## config.mk

```make
export PLATFORM = ihp-sg13g2
export DESIGN_NAME = handshake_sender_flat
export DESIGN_NICKNAME = d
export VERILOG_FILES = /design/src/rtl/handshake_sender_if.sv /design/src/rtl/handshake_sender.sv /design/src/flat_wrapper.sv
export SDC_FILE = /design/constraint.sdc
export NUM_CORES = 1
export LEC_CHECK = 0
export BUFFER_PORTS_ARGS = -buffer_cell sg13g2_buf_1
export CAP_MARGIN = 15
export CORE_MARGIN = 24
export CORE_UTILIZATION = 45
export CTS_CLUSTER_DIAMETER = 60
export CTS_CLUSTER_SIZE = 7
export DETAILED_ROUTE_END_ITERATION = 8
export HOLD_SLACK_MARGIN = 0.12
export PLACE_DENSITY = 0.66
export SLEW_MARGIN = 25
export SYNTH_ARGS = -nofsm -noshare
export SYNTH_HDL_FRONTEND = slang
export SYNTH_SLANG_ARGS = --single-unit
```

## constraint.sdc

```tcl
create_clock -name clk -period 1.85 [get_ports clk]
set_clock_uncertainty 0.05 [all_clocks]
set_input_delay 0.0925 -clock clk [delete_from_list [all_inputs] [get_ports clk]]
set_output_delay 0.0925 -clock clk [all_outputs]
set_load 0.02 [all_outputs]
```

## src/rtl/handshake_sender_if.sv

```systemverilog
// handshake_sender_if
//   Producer-side write port and peripheral-side send/ack handshake of
//   handshake_sender, grouped in one bundle.
//   master : the sender itself (takes wr_en/wr_data/ack/clr_err,
//            drives full/count/send/dataP/busy/done/timeout_err).
//   slave  : the environment around the sender (producer + peripheral).
interface handshake_sender_if #(
    parameter int WIDTH = 16,
    parameter int DEPTH = 4
);
    localparam int CW = $clog2(DEPTH) + 1;

    logic             wr_en;
    logic [WIDTH-1:0] wr_data;
    logic             full;
    logic [CW-1:0]    count;
    logic             send;
    logic [WIDTH-1:0] dataP;
    logic             ack;
    logic             busy;
    logic             done;
    logic             timeout_err;
    logic             clr_err;

    modport master (
        input  wr_en, wr_data, ack, clr_err,
        output full, count, send, dataP, busy, done, timeout_err
    );

    modport slave (
        output wr_en, wr_data, ack, clr_err,
        input  full, count, send, dataP, busy, done, timeout_err
    );
endinterface

```

## src/rtl/handshake_sender.sv

```systemverilog
// handshake_sender
//   Buffers producer words in a DEPTH-entry FIFO and hands them one at a
//   time to a peripheral over a four-phase send/ack handshake. A transfer
//   whose ack does not arrive within TIMEOUT cycles is dropped and the
//   sticky timeout_err flag is raised (TIMEOUT = 0 waits forever).
//   clk : rising-edge clock
//   rst : asynchronous active-high reset
//   bus : handshake_sender_if.master
//         wr_en/wr_data -> FIFO write, full/count -> FIFO status,
//         send/dataP -> peripheral request/data, ack <- peripheral outack,
//         busy/done/timeout_err -> status, clr_err -> clears timeout_err
module handshake_sender #(
    parameter int WIDTH   = 16,
    parameter int DEPTH   = 4,
    parameter int TIMEOUT = 255
) (
    input  logic                 clk,
    input  logic                 rst,
    handshake_sender_if.master   bus
);
    localparam int AW = $clog2(DEPTH);
    localparam int CW = AW + 1;
    localparam int TW = (TIMEOUT > 0) ? $clog2(TIMEOUT + 1) : 1;

    typedef enum logic [1:0] {IDLE, SEND, RELEASE} state_t;

    state_t           state;
    logic [WIDTH-1:0] mem [DEPTH];
    logic [AW-1:0]    wr_ptr;
    logic [AW-1:0]    rd_ptr;
    logic [CW-1:0]    count;
    logic [TW-1:0]    timer;
    logic             send_q;
    logic             done_q;
    logic             err_q;
    logic [WIDTH-1:0] data_q;
    logic             full;
    logic             push;
    logic             pop;

    assign full = (count == CW'(DEPTH));
    // A write while full is refused even if the FSM pops on the same edge.
    assign push = bus.wr_en && !full;
    assign pop  = (state == IDLE) && (count != '0);

    always_ff @(posedge clk) begin
        if (push) begin
            mem[wr_ptr] <= bus.wr_data;
        end
    end

    always_ff @(posedge clk or posedge rst) begin
        if (rst) begin
            wr_ptr <= '0;
            rd_ptr <= '0;
            count  <= '0;
        end else begin
            if (push) begin
                wr_ptr <= wr_ptr + 1'b1;
            end
            if (pop) begin
                rd_ptr <= rd_ptr + 1'b1;
            end
            case ({push, pop})
                2'b10:   count <= count + 1'b1;
                2'b01:   count <= count - 1'b1;
                default: count <= count;
            endcase
        end
    end

    always_ff @(posedge clk or posedge rst) begin
        if (rst) begin
            state  <= IDLE;
            send_q <= 1'b0;
            done_q <= 1'b0;
            err_q  <= 1'b0;
            data_q <= '0;
            timer  <= '0;
        end else begin
            done_q <= 1'b0;
            if (bus.clr_err) begin
                err_q <= 1'b0;
            end
            case (state)
                IDLE: begin
                    if (pop) begin
                        data_q <= mem[rd_ptr];
                        send_q <= 1'b1;
                        timer  <= '0;
                        state  <= SEND;
                    end
                end
                SEND: begin
                    if (bus.ack) begin
                        send_q <= 1'b0;
                        done_q <= 1'b1;
                        state  <= RELEASE;
                    end else if (TIMEOUT != 0 && timer == TW'(TIMEOUT - 1)) begin
                        // This ack-less edge would bring the timer to TIMEOUT:
                        // send has been high for TIMEOUT cycles, drop the word.
                        // Written after the clear so a same-edge set wins.
                        err_q  <= 1'b1;
                        send_q <= 1'b0;
                        state  <= RELEASE;
                    end else if (timer != '1) begin
                        timer <= timer + 1'b1;
                    end
                end
                RELEASE: begin
                    if (!bus.ack) begin
                        state <= IDLE;
                    end
                end
                default: state <= IDLE;
            endcase
        end
    end

    assign bus.full        = full;
    assign bus.count       = count;
    assign bus.send        = send_q;
    assign bus.dataP       = data_q;
    assign bus.busy        = (state != IDLE);
    assign bus.done        = done_q;
    assign bus.timeout_err = err_q;
endmodule
```

## src/flat_wrapper.sv

```systemverilog
// flat-port wrapper written by rule: the top's interface ports become plain ports
module handshake_sender_flat 
#(
    parameter int WIDTH   = 16,
    parameter int DEPTH   = 4,
    parameter int TIMEOUT = 255
)
  (clk, rst, bus_wr_en, bus_wr_data, bus_ack, bus_clr_err, bus_full, bus_count, bus_send, bus_dataP, bus_busy, bus_done, bus_timeout_err);
  handshake_sender_if #(.WIDTH(WIDTH), .DEPTH(DEPTH)) bus_i ();
  input  logic clk;
  input  logic rst;
  input wire logic [$bits(bus_i.wr_en)-1:0] bus_wr_en;
  input wire logic [$bits(bus_i.wr_data)-1:0] bus_wr_data;
  input wire logic [$bits(bus_i.ack)-1:0] bus_ack;
  input wire logic [$bits(bus_i.clr_err)-1:0] bus_clr_err;
  output wire logic [$bits(bus_i.full)-1:0] bus_full;
  output wire logic [$bits(bus_i.count)-1:0] bus_count;
  output wire logic [$bits(bus_i.send)-1:0] bus_send;
  output wire logic [$bits(bus_i.dataP)-1:0] bus_dataP;
  output wire logic [$bits(bus_i.busy)-1:0] bus_busy;
  output wire logic [$bits(bus_i.done)-1:0] bus_done;
  output wire logic [$bits(bus_i.timeout_err)-1:0] bus_timeout_err;
  assign bus_i.wr_en = bus_wr_en;
  assign bus_i.wr_data = bus_wr_data;
  assign bus_i.ack = bus_ack;
  assign bus_i.clr_err = bus_clr_err;
  assign bus_full = bus_i.full;
  assign bus_count = bus_i.count;
  assign bus_send = bus_i.send;
  assign bus_dataP = bus_i.dataP;
  assign bus_busy = bus_i.busy;
  assign bus_done = bus_i.done;
  assign bus_timeout_err = bus_i.timeout_err;
  handshake_sender #(.WIDTH(WIDTH), .DEPTH(DEPTH), .TIMEOUT(TIMEOUT)) u_core (.clk(clk), .rst(rst), .bus(bus_i));
endmodule
```

## ihp-sg13g2_excerpts/config.mk

```make
# Excerpt of ihp-sg13g2/config.mk
# The design's config.mk overrides what is set with ?=.
export DONT_USE_CELLS += \
sg13g2_lgcp_1 \
sg13g2_sighold \
sg13g2_slgcp_1 \
sg13g2_dfrbp_2
export MIN_ROUTING_LAYER    ?= Metal2
export MAX_ROUTING_LAYER    ?= Metal5
```

## ihp-sg13g2_excerpts/tech.lef

```lef
# Excerpt of ihp-sg13g2/lef/sg13g2_tech.lef
LAYER Metal1
  TYPE ROUTING ;
  DIRECTION HORIZONTAL ;
  PITCH 0.42 ;
  WIDTH 0.16 ;
END Metal1
LAYER Metal2
  TYPE ROUTING ;
  DIRECTION VERTICAL ;
  PITCH 0.48 ;
  WIDTH 0.20 ;
END Metal2
LAYER Metal3
  TYPE ROUTING ;
  DIRECTION HORIZONTAL ;
  PITCH 0.42 ;
  WIDTH 0.20 ;
END Metal3
LAYER Metal4
  TYPE ROUTING ;
  DIRECTION VERTICAL ;
  PITCH 0.48 ;
  WIDTH 0.20 ;
END Metal4
LAYER Metal5
  TYPE ROUTING ;
  DIRECTION HORIZONTAL ;
  PITCH 0.42 ;
  WIDTH 0.20 ;
END Metal5
# Excerpt of ihp-sg13g2/lef/sg13g2_stdcell.lef
SITE CoreSite
  CLASS CORE ;
  SIZE 0.48 BY 3.78 ;
END CoreSite
```

## ihp-sg13g2_excerpts/setRC.tcl

```tcl
# Excerpt of ihp-sg13g2/setRC.tcl
# Resistance in kohm and capacitance in pF, per um of wire. Final timing uses extracted values instead.
set_layer_rc -layer Metal2 -resistance 2.53519E-03 -capacitance 1.69121E-04
set_layer_rc -layer Metal3 -resistance 1.54329E-03 -capacitance 1.82832E-04
set_layer_rc -layer Metal4 -resistance 6.31424E-04 -capacitance 1.66454E-04
set_layer_rc -layer Metal5 -resistance 6.84051E-04 -capacitance 8.57431E-05
set_wire_rc -signal -resistance 2.07259E-03 -capacitance 1.73072E-04
set_wire_rc -clock -resistance 2.48603E-03 -capacitance 1.44812E-04
```

## ihp-sg13g2_excerpts/cells.lib

```liberty
/* An excerpt, not the whole library; the values are those that the flow read. Cells: for some kinds
   of gate, the type with the most instances after synthesis. Some cells of the worst setup path
   after synthesis are included. Some of that path's arcs have their delay table, with only the
   index points near the path's slews and loads. Where several tables fit an arc's edges, the
   slowest sets its delay; tables that set no delay on this path are left out. Everything else is
   left out. */
/* ihp-sg13g2/lib/sg13g2_stdcell_typ_1p20V_25C.lib */
library (sg13g2_stdcell_typ_1p20V_25C) {
  delay_model : table_lookup;
  capacitive_load_unit (1,pf);
  leakage_power_unit : "1pW";
  time_unit : "1ns";
  voltage_unit : "1V";
  nom_temperature : 25;
  nom_voltage : 1.2;
  operating_conditions (sg13g2_stdcell_typ_1p20V_25C) {
    process : 1;
    temperature : 25;
    voltage : 1.2;
  }
  lu_table_template (TIMING_DELAY_7x7ds1) {
    variable_1 : input_net_transition;
    variable_2 : total_output_net_capacitance;
  }
  cell (sg13g2_buf_8) {
    area : 23.5872;
    pin (X) {
      direction : "output";
      function : "A";
      timing () {
        related_pin : "A";
        timing_sense : positive_unate;
        timing_type : combinational;
        cell_rise (TIMING_DELAY_7x7ds1) {
          index_1 ("0.3294, 0.6408, 1.263");
          index_2 ("0.001, 0.1872, 0.312");
          values ( \
            "0.153844, 0.234287, 0.277558", \
            "0.202884, 0.292883, 0.335451", \
            "0.269509, 0.377137, 0.419155" \
          );
        }
      }
    }
    pin (A) {
      direction : "input";
      capacitance : 0.00856578;
    }
  }
  cell (sg13g2_dfrbpq_1) {
    area : 48.9888;
    cell_leakage_power : 510.516;
    pin (Q) {
      direction : "output";
      function : "IQ";
      timing () {
        related_pin : "CLK";
        timing_sense : non_unate;
        timing_type : rising_edge;
        cell_rise (TIMING_DELAY_7x7ds1) {
          index_1 ("0.0186, 0.0966, 0.174");
          index_2 ("0.0234, 0.039, 0.0648");
          values ( \
            "0.221556, 0.264872, 0.336742", \
            "0.259702, 0.303134, 0.374646", \
            "0.28525, 0.328671, 0.400172" \
          );
        }
      }
    }
    pin (CLK) {
      direction : "input";
      capacitance : 0.00276968;
    }
    pin (D) {
      direction : "input";
      capacitance : 0.00141962;
    }
    pin (RESET_B) {
      direction : "input";
      capacitance : 0.00508666;
    }
    ff (IQ,IQN) {
      clear : "RESET_B'";
      clocked_on : "CLK";
      next_state : "D";
    }
  }
  cell (sg13g2_inv_1) {
    area : 5.4432;
    cell_leakage_power : 63.0032;
    pin (Y) {
      direction : "output";
      function : "!(A)";
    }
    pin (A) {
      direction : "input";
      capacitance : 0.00286745;
    }
  }
  cell (sg13g2_mux2_1) {
    area : 18.144;
    cell_leakage_power : 246.339;
    pin (X) {
      direction : "output";
      function : "(!S*A0)+(S*A1)";
      timing () {
        related_pin : "S";
        timing_sense : negative_unate;
        timing_type : combinational;
        when : "(A0 * !A1)";
        cell_fall (TIMING_DELAY_7x7ds1) {
          index_1 ("0.0186, 0.0966, 0.174");
          index_2 ("0.001, 0.0234");
          values ( \
            "0.138607, 0.204684", \
            "0.171992, 0.237997", \
            "0.193266, 0.259153" \
          );
        }
      }
    }
    pin (A0) {
      direction : "input";
      capacitance : 0.00278055;
    }
    pin (A1) {
      direction : "input";
      capacitance : 0.00288461;
    }
    pin (S) {
      direction : "input";
      capacitance : 0.00505031;
    }
  }
  cell (sg13g2_nor4_2) {
    area : 21.7728;
    pin (Y) {
      direction : "output";
      function : "!(A+B+C+D)";
      timing () {
        related_pin : "D";
        timing_sense : negative_unate;
        timing_type : combinational;
        cell_rise (TIMING_DELAY_7x7ds1) {
          index_1 ("0.0186, 0.0966, 0.174");
          index_2 ("0.001, 0.0468");
          values ( \
            "0.0622659, 0.339914", \
            "0.0865372, 0.365531", \
            "0.10441, 0.392836" \
          );
        }
      }
    }
    pin (A) {
      direction : "input";
      capacitance : 0.00575888;
    }
    pin (B) {
      direction : "input";
      capacitance : 0.00571716;
    }
    pin (C) {
      direction : "input";
      capacitance : 0.00567206;
    }
    pin (D) {
      direction : "input";
      capacitance : 0.00553397;
    }
  }
  cell (sg13g2_o21ai_1) {
    area : 9.072;
    cell_leakage_power : 126.64;
    pin (Y) {
      direction : "output";
      function : "!((A1+A2)*B1)";
    }
    pin (A1) {
      direction : "input";
      capacitance : 0.00337155;
    }
    pin (A2) {
      direction : "input";
      capacitance : 0.0033406;
    }
    pin (B1) {
      direction : "input";
      capacitance : 0.00320963;
    }
  }
}
```

Use of the excerpt's cells after synthesis

Instances and area:

| library cell     | count | area (sq um) |
|---|---|---|
| dfrbpq_1         | 100   | 4898.9 |
| mux2_1           | 76    | 1378.9 |
| inv_1            | 13    | 70.8 |
| o21ai_1          | 11    | 99.8 |
| buf_8            | 3     | 70.8 |
| nor4_2           | 1     | 21.8 |
| other types (28) | 103   | 1573.1 |
| all cells        | 307   | 8114.0 |

Slew, load and delay along the worst setup path after synthesis

Ideal clock, no wire load.

Kind: reg2reg
Clock arrival at the launching flip-flop: 0.0000 ns

Arc by arc:

| library cell | arc    | edge in and out | input slew (ns) | fanout | load (pF) | arc delay (ns) | arrival at the output (ns) |
|---|---|---|---|---|---|---|---|
| dfrbpq_1     | CLK->Q | rise->rise      | 0.0000          | 8      | 0.0486    | 0.2824         | 0.2824 |
| nor2_2       | B->Y   | rise->fall      | 0.2039          | 2      | 0.0085    | 0.0740         | 0.3564 |
| and2_2       | B->X   | fall->fall      | 0.0530          | 2      | 0.0254    | 0.1266         | 0.4830 |
| nor4_2       | D->Y   | fall->rise      | 0.0558          | 7      | 0.0392    | 0.3062         | 0.7892 |
| buf_8        | A->X   | rise->rise      | 0.3829          | 10     | 0.0510    | 0.1843         | 0.9735 |
| mux2_1       | S->X   | rise->fall      | 0.0530          | 1      | 0.0014    | 0.1546         | 1.1281 |

Data arrival time: 1.1281 ns
Required time: 1.6784 ns
Setup slack: 0.5503 ns

==> impl_metrics.toml <==
[run]
maxCapViolCount = 0

[outcome]
run_status = "finished, violations left"
violations = "max-fanout violations"

[cts]
ctsHoldBuffers = 21
cts_sinks = 100
cts_buffers = 17
cts_max_level = 4
clock-root-buffer = "buf_4"
cts_setup_buffers = 0
clk_latency_ps = 330
clockBufferDepth = 2
clk_pin_slew_ps = 40
cts.repair.resized = 0
cts_tree = "built"

[critical_path]
critPathArrivalTime_ps = 1590
worstSetupPathType = "reg -> reg"
cp_max_fo = 8
worst_setup_path_end_kind = "flop"
critical_path_required_ps = 2020
r2r_slack_ps = 430
critPathLaunchType = "flop"

[routing]
dr.first_iter.drc_count = 105
drt_first_pass_iters = 4
wl_per_cell_um = 27.32
drc = 0
wirelength_mm = 12.87
num_vias = 2716
vias_per_cell = 5.766
detail-route-antenna-nets = 0

[floorplan]
taps = 0
dieArea_um2 = 33230
coreArea_um2 = 17210
ios = 45
start_util = 0.4714
dieWidth_um = 182.3
num_rows = 34
fp.dieH_um = 182.3

[power]
p_leak_nw = 531.6
switching_share = 0.2272
power_frac_comb = 0.281
total_power_mw = 8.279
peakVddDrop_mv = 7.441
powerDensity_nw_per_um2 = 856.7
internal-power_mw = 6.397
p_sw_mw = 1.881
p_clk_frac = 0.145
power_frac_seq = 0.574

[synthesis]
synth_warnings = 1
yosysSeqAreaShare = 0.6038
synth.avg_cell_area_um2 = 26.43
yosys.cell_types.count = 34
netlist_area_um2 = 8114
synth-seq-cells = 100
netlist_instances = 307
ys_dominant_reg_cell = "dfrbpq_1"

[timing]
finalHoldViolations = 0
final.setup.tns_ps = 0
worstMarginPinSlew_ps = 358.4
drv_fanout = 1
rsz0062_at_grt = "false"
setup_viol = 0
min_period_over_period = 0.7677
maxSlewViolCount = 0
fmax_ghz = 0.7041
maxSlewHeadroom = 0.8571
fin_crit_ps = 1420
whs_ps = 264.8

[min_path]
hp-class = "reg -> reg"

[grt]
grt_max_degree = 17
grt_pass1_vias = 2978
grt_overflow = 0
antenna_found_initial = 0
grt_pass1_wl_mm = 20.40
groute.usage.overall = 0.05397

[placed_design]
placed_cell_area_um2 = 8863
gp_congestion = 0.4914
dpl.hpwl_mm = 9.613
io_buffer_count = 44

[finish]
drive_gt1_frac = 0.07006
fin_area_um2 = 9663
final_nets = 482
n_fill_cell = 896
synthToLayoutAreaGrowth_pct = 19.10
diodes = 0
-- logic make-up after synthesis --
group,Yosys count,synth area share
AO/OA/AOI/OAI,25,0.03265
XOR/XNOR,5,0.008945
buffers and inverters,28,0.03242
flip-flops,100,0.6038
multiplexers,98,0.2598
other,1,0.0008945
AND/OR/NAND/NOR,50,0.06149
-- critical path: stages, from the launching register on --
cell and delay, ps:
dfrbpq_1 280, nor2_2 80, and2_2 110, nor4_2 290, buf_1 280, mux2_2 230
-- layer usage --
layer,track usage,vias to the layer above,routed length (um)
Metal5,0,-,0
Metal4,0.0006699,0,94
Metal3,0.08635,20,5600
Metal2,0.1341,1226,7172
Metal1,-,1470,-
-- power by group through the flow --
stage | logic, mW | clock network [mW] | registers (mW)
2_1_floorplan | 1.85 | 0 | 4.75
3_3_place_gp | 2.30 | 0 | 4.77
3_5_place_dp | 2.34 | 0 | 4.79
4_1_cts | 2.38 | 1.24 | 4.76
5_1_grt | 2.54 | 1.32 | 4.84
6_report | 2.33 | 1.20 | 4.75
-- registers in the layout, summed over array words and instances (netlist names) --
register / cells
u_core.bus.count: 3
u_core.bus.dataP: 16
u_core.bus.done: 1
u_core.bus.send: 1
u_core.bus.timeout_err: 1
u_core.mem: 64
u_core.rd_ptr: 2
u_core.state: 2
u_core.timer: 8
u_core.wr_ptr: 2
-- Yosys cell counts, types with 2 or more instances --
cell type | instances | area [um^2]
a21o_1 | 3 | 38.10
nor2_1 | 5 | 36.29
buf_4 | 3 | 43.55
nand2_1 | 8 | 58.06
or2_1 | 3 | 27.22
buf_8 | 3 | 70.76
nand2b_1 | 3 | 27.22
nor3_1 | 5 | 45.36
o21ai_1 | 11 | 99.79
nor2_2 | 2 | 21.77
and4_1 | 3 | 43.55
a21oi_1 | 6 | 54.43
xnor2_1 | 3 | 43.55
mux4_1 | 16 | 609.6
and3_1 | 5 | 63.50
a221oi_1 | 4 | 58.06
buf_2 | 7 | 63.50
xor2_1 | 2 | 29.03
buf_1 | 2 | 14.52
dfrbpq_1 | 100 | 4899
nand4_1 | 2 | 21.77
inv_1 | 13 | 70.76
nand3_1 | 5 | 45.36
mux2_1 | 76 | 1379
mux2_2 | 6 | 119.8
nor2b_1 | 3 | 27.22
-- per-stage QoR --
| stage | worst slack, ps | instances | utilization |
|---|---|---|---|
| 5_1_grt | 326.9 | 471 | 0.5615 |
| 2_1_floorplan | 550.3 | 370 | - |
| 4_1_cts | 420.4 | 471 | 0.5615 |
| 6_report | 429.7 | 471 | 0.5615 |
| 3_5_place_dp | 449.4 | 421 | 0.5150 |
| 3_3_place_gp | 516.5 | 421 | 0.5150 |
-- area by class of cell --
class | count | area, um^2 | area share
clock buffer | 17 | 391.9 | 0.04056
clock inverter | 12 | 65.32 | 0.006759
inverter | 13 | 70.76 | 0.007323
multi-input combinational | 178 | 2945 | 0.3047
sequential | 100 | 4899 | 0.5069
tie | 64 | 464.5 | 0.04807
timing repair buffer | 87 | 827.4 | 0.08562
-- path summary, 6_finish.rpt --
path,start,end,cells past startpoint
max,u_core.bus.count[0],u_core.mem[0][1],5
min,u_core.bus.dataP[14],u_core.bus.dataP[14],1
max reg2reg,u_core.bus.count[0],u_core.mem[0][1],5
min reg2reg,u_core.bus.dataP[14],u_core.bus.dataP[14],1
max in group asynchronous,rst,u_core.bus.dataP[7],5
min in group asynchronous,rst,u_core.timer[3],3
-- cell usage in the layout, fill, tap and decap left out, types with 2 or more instances in the layout --
| cell | synthesis | layout |
|---|---|---|
| a21o_1 | 3 | 3 |
| a21oi_1 | 6 | 6 |
| a221oi_1 | 4 | 4 |
| and3_1 | 5 | 5 |
| and4_1 | 3 | 3 |
| buf_1 | 2 | 63 |
| buf_2 | 7 | 3 |
| buf_8 | 3 | 16 |
| dfrbpq_1 | 100 | 100 |
| dlygate4sd3_1 | 0 | 21 |
| inv_1 | 13 | 25 |
| mux2_1 | 76 | 76 |
| mux2_2 | 6 | 6 |
| mux4_1 | 16 | 16 |
| nand2_1 | 8 | 8 |
| nand2b_1 | 3 | 3 |
| nand3_1 | 5 | 5 |
| nand4_1 | 2 | 2 |
| nor2_1 | 5 | 5 |
| nor2_2 | 2 | 2 |
| nor2b_1 | 3 | 3 |
| nor3_1 | 5 | 5 |
| o21ai_1 | 11 | 11 |
| or2_1 | 3 | 3 |
| tiehi | 1 | 64 |
| xnor2_1 | 3 | 3 |
| xor2_1 | 2 | 2 |
No activity file was read; power rests on OpenSTA's default activity.
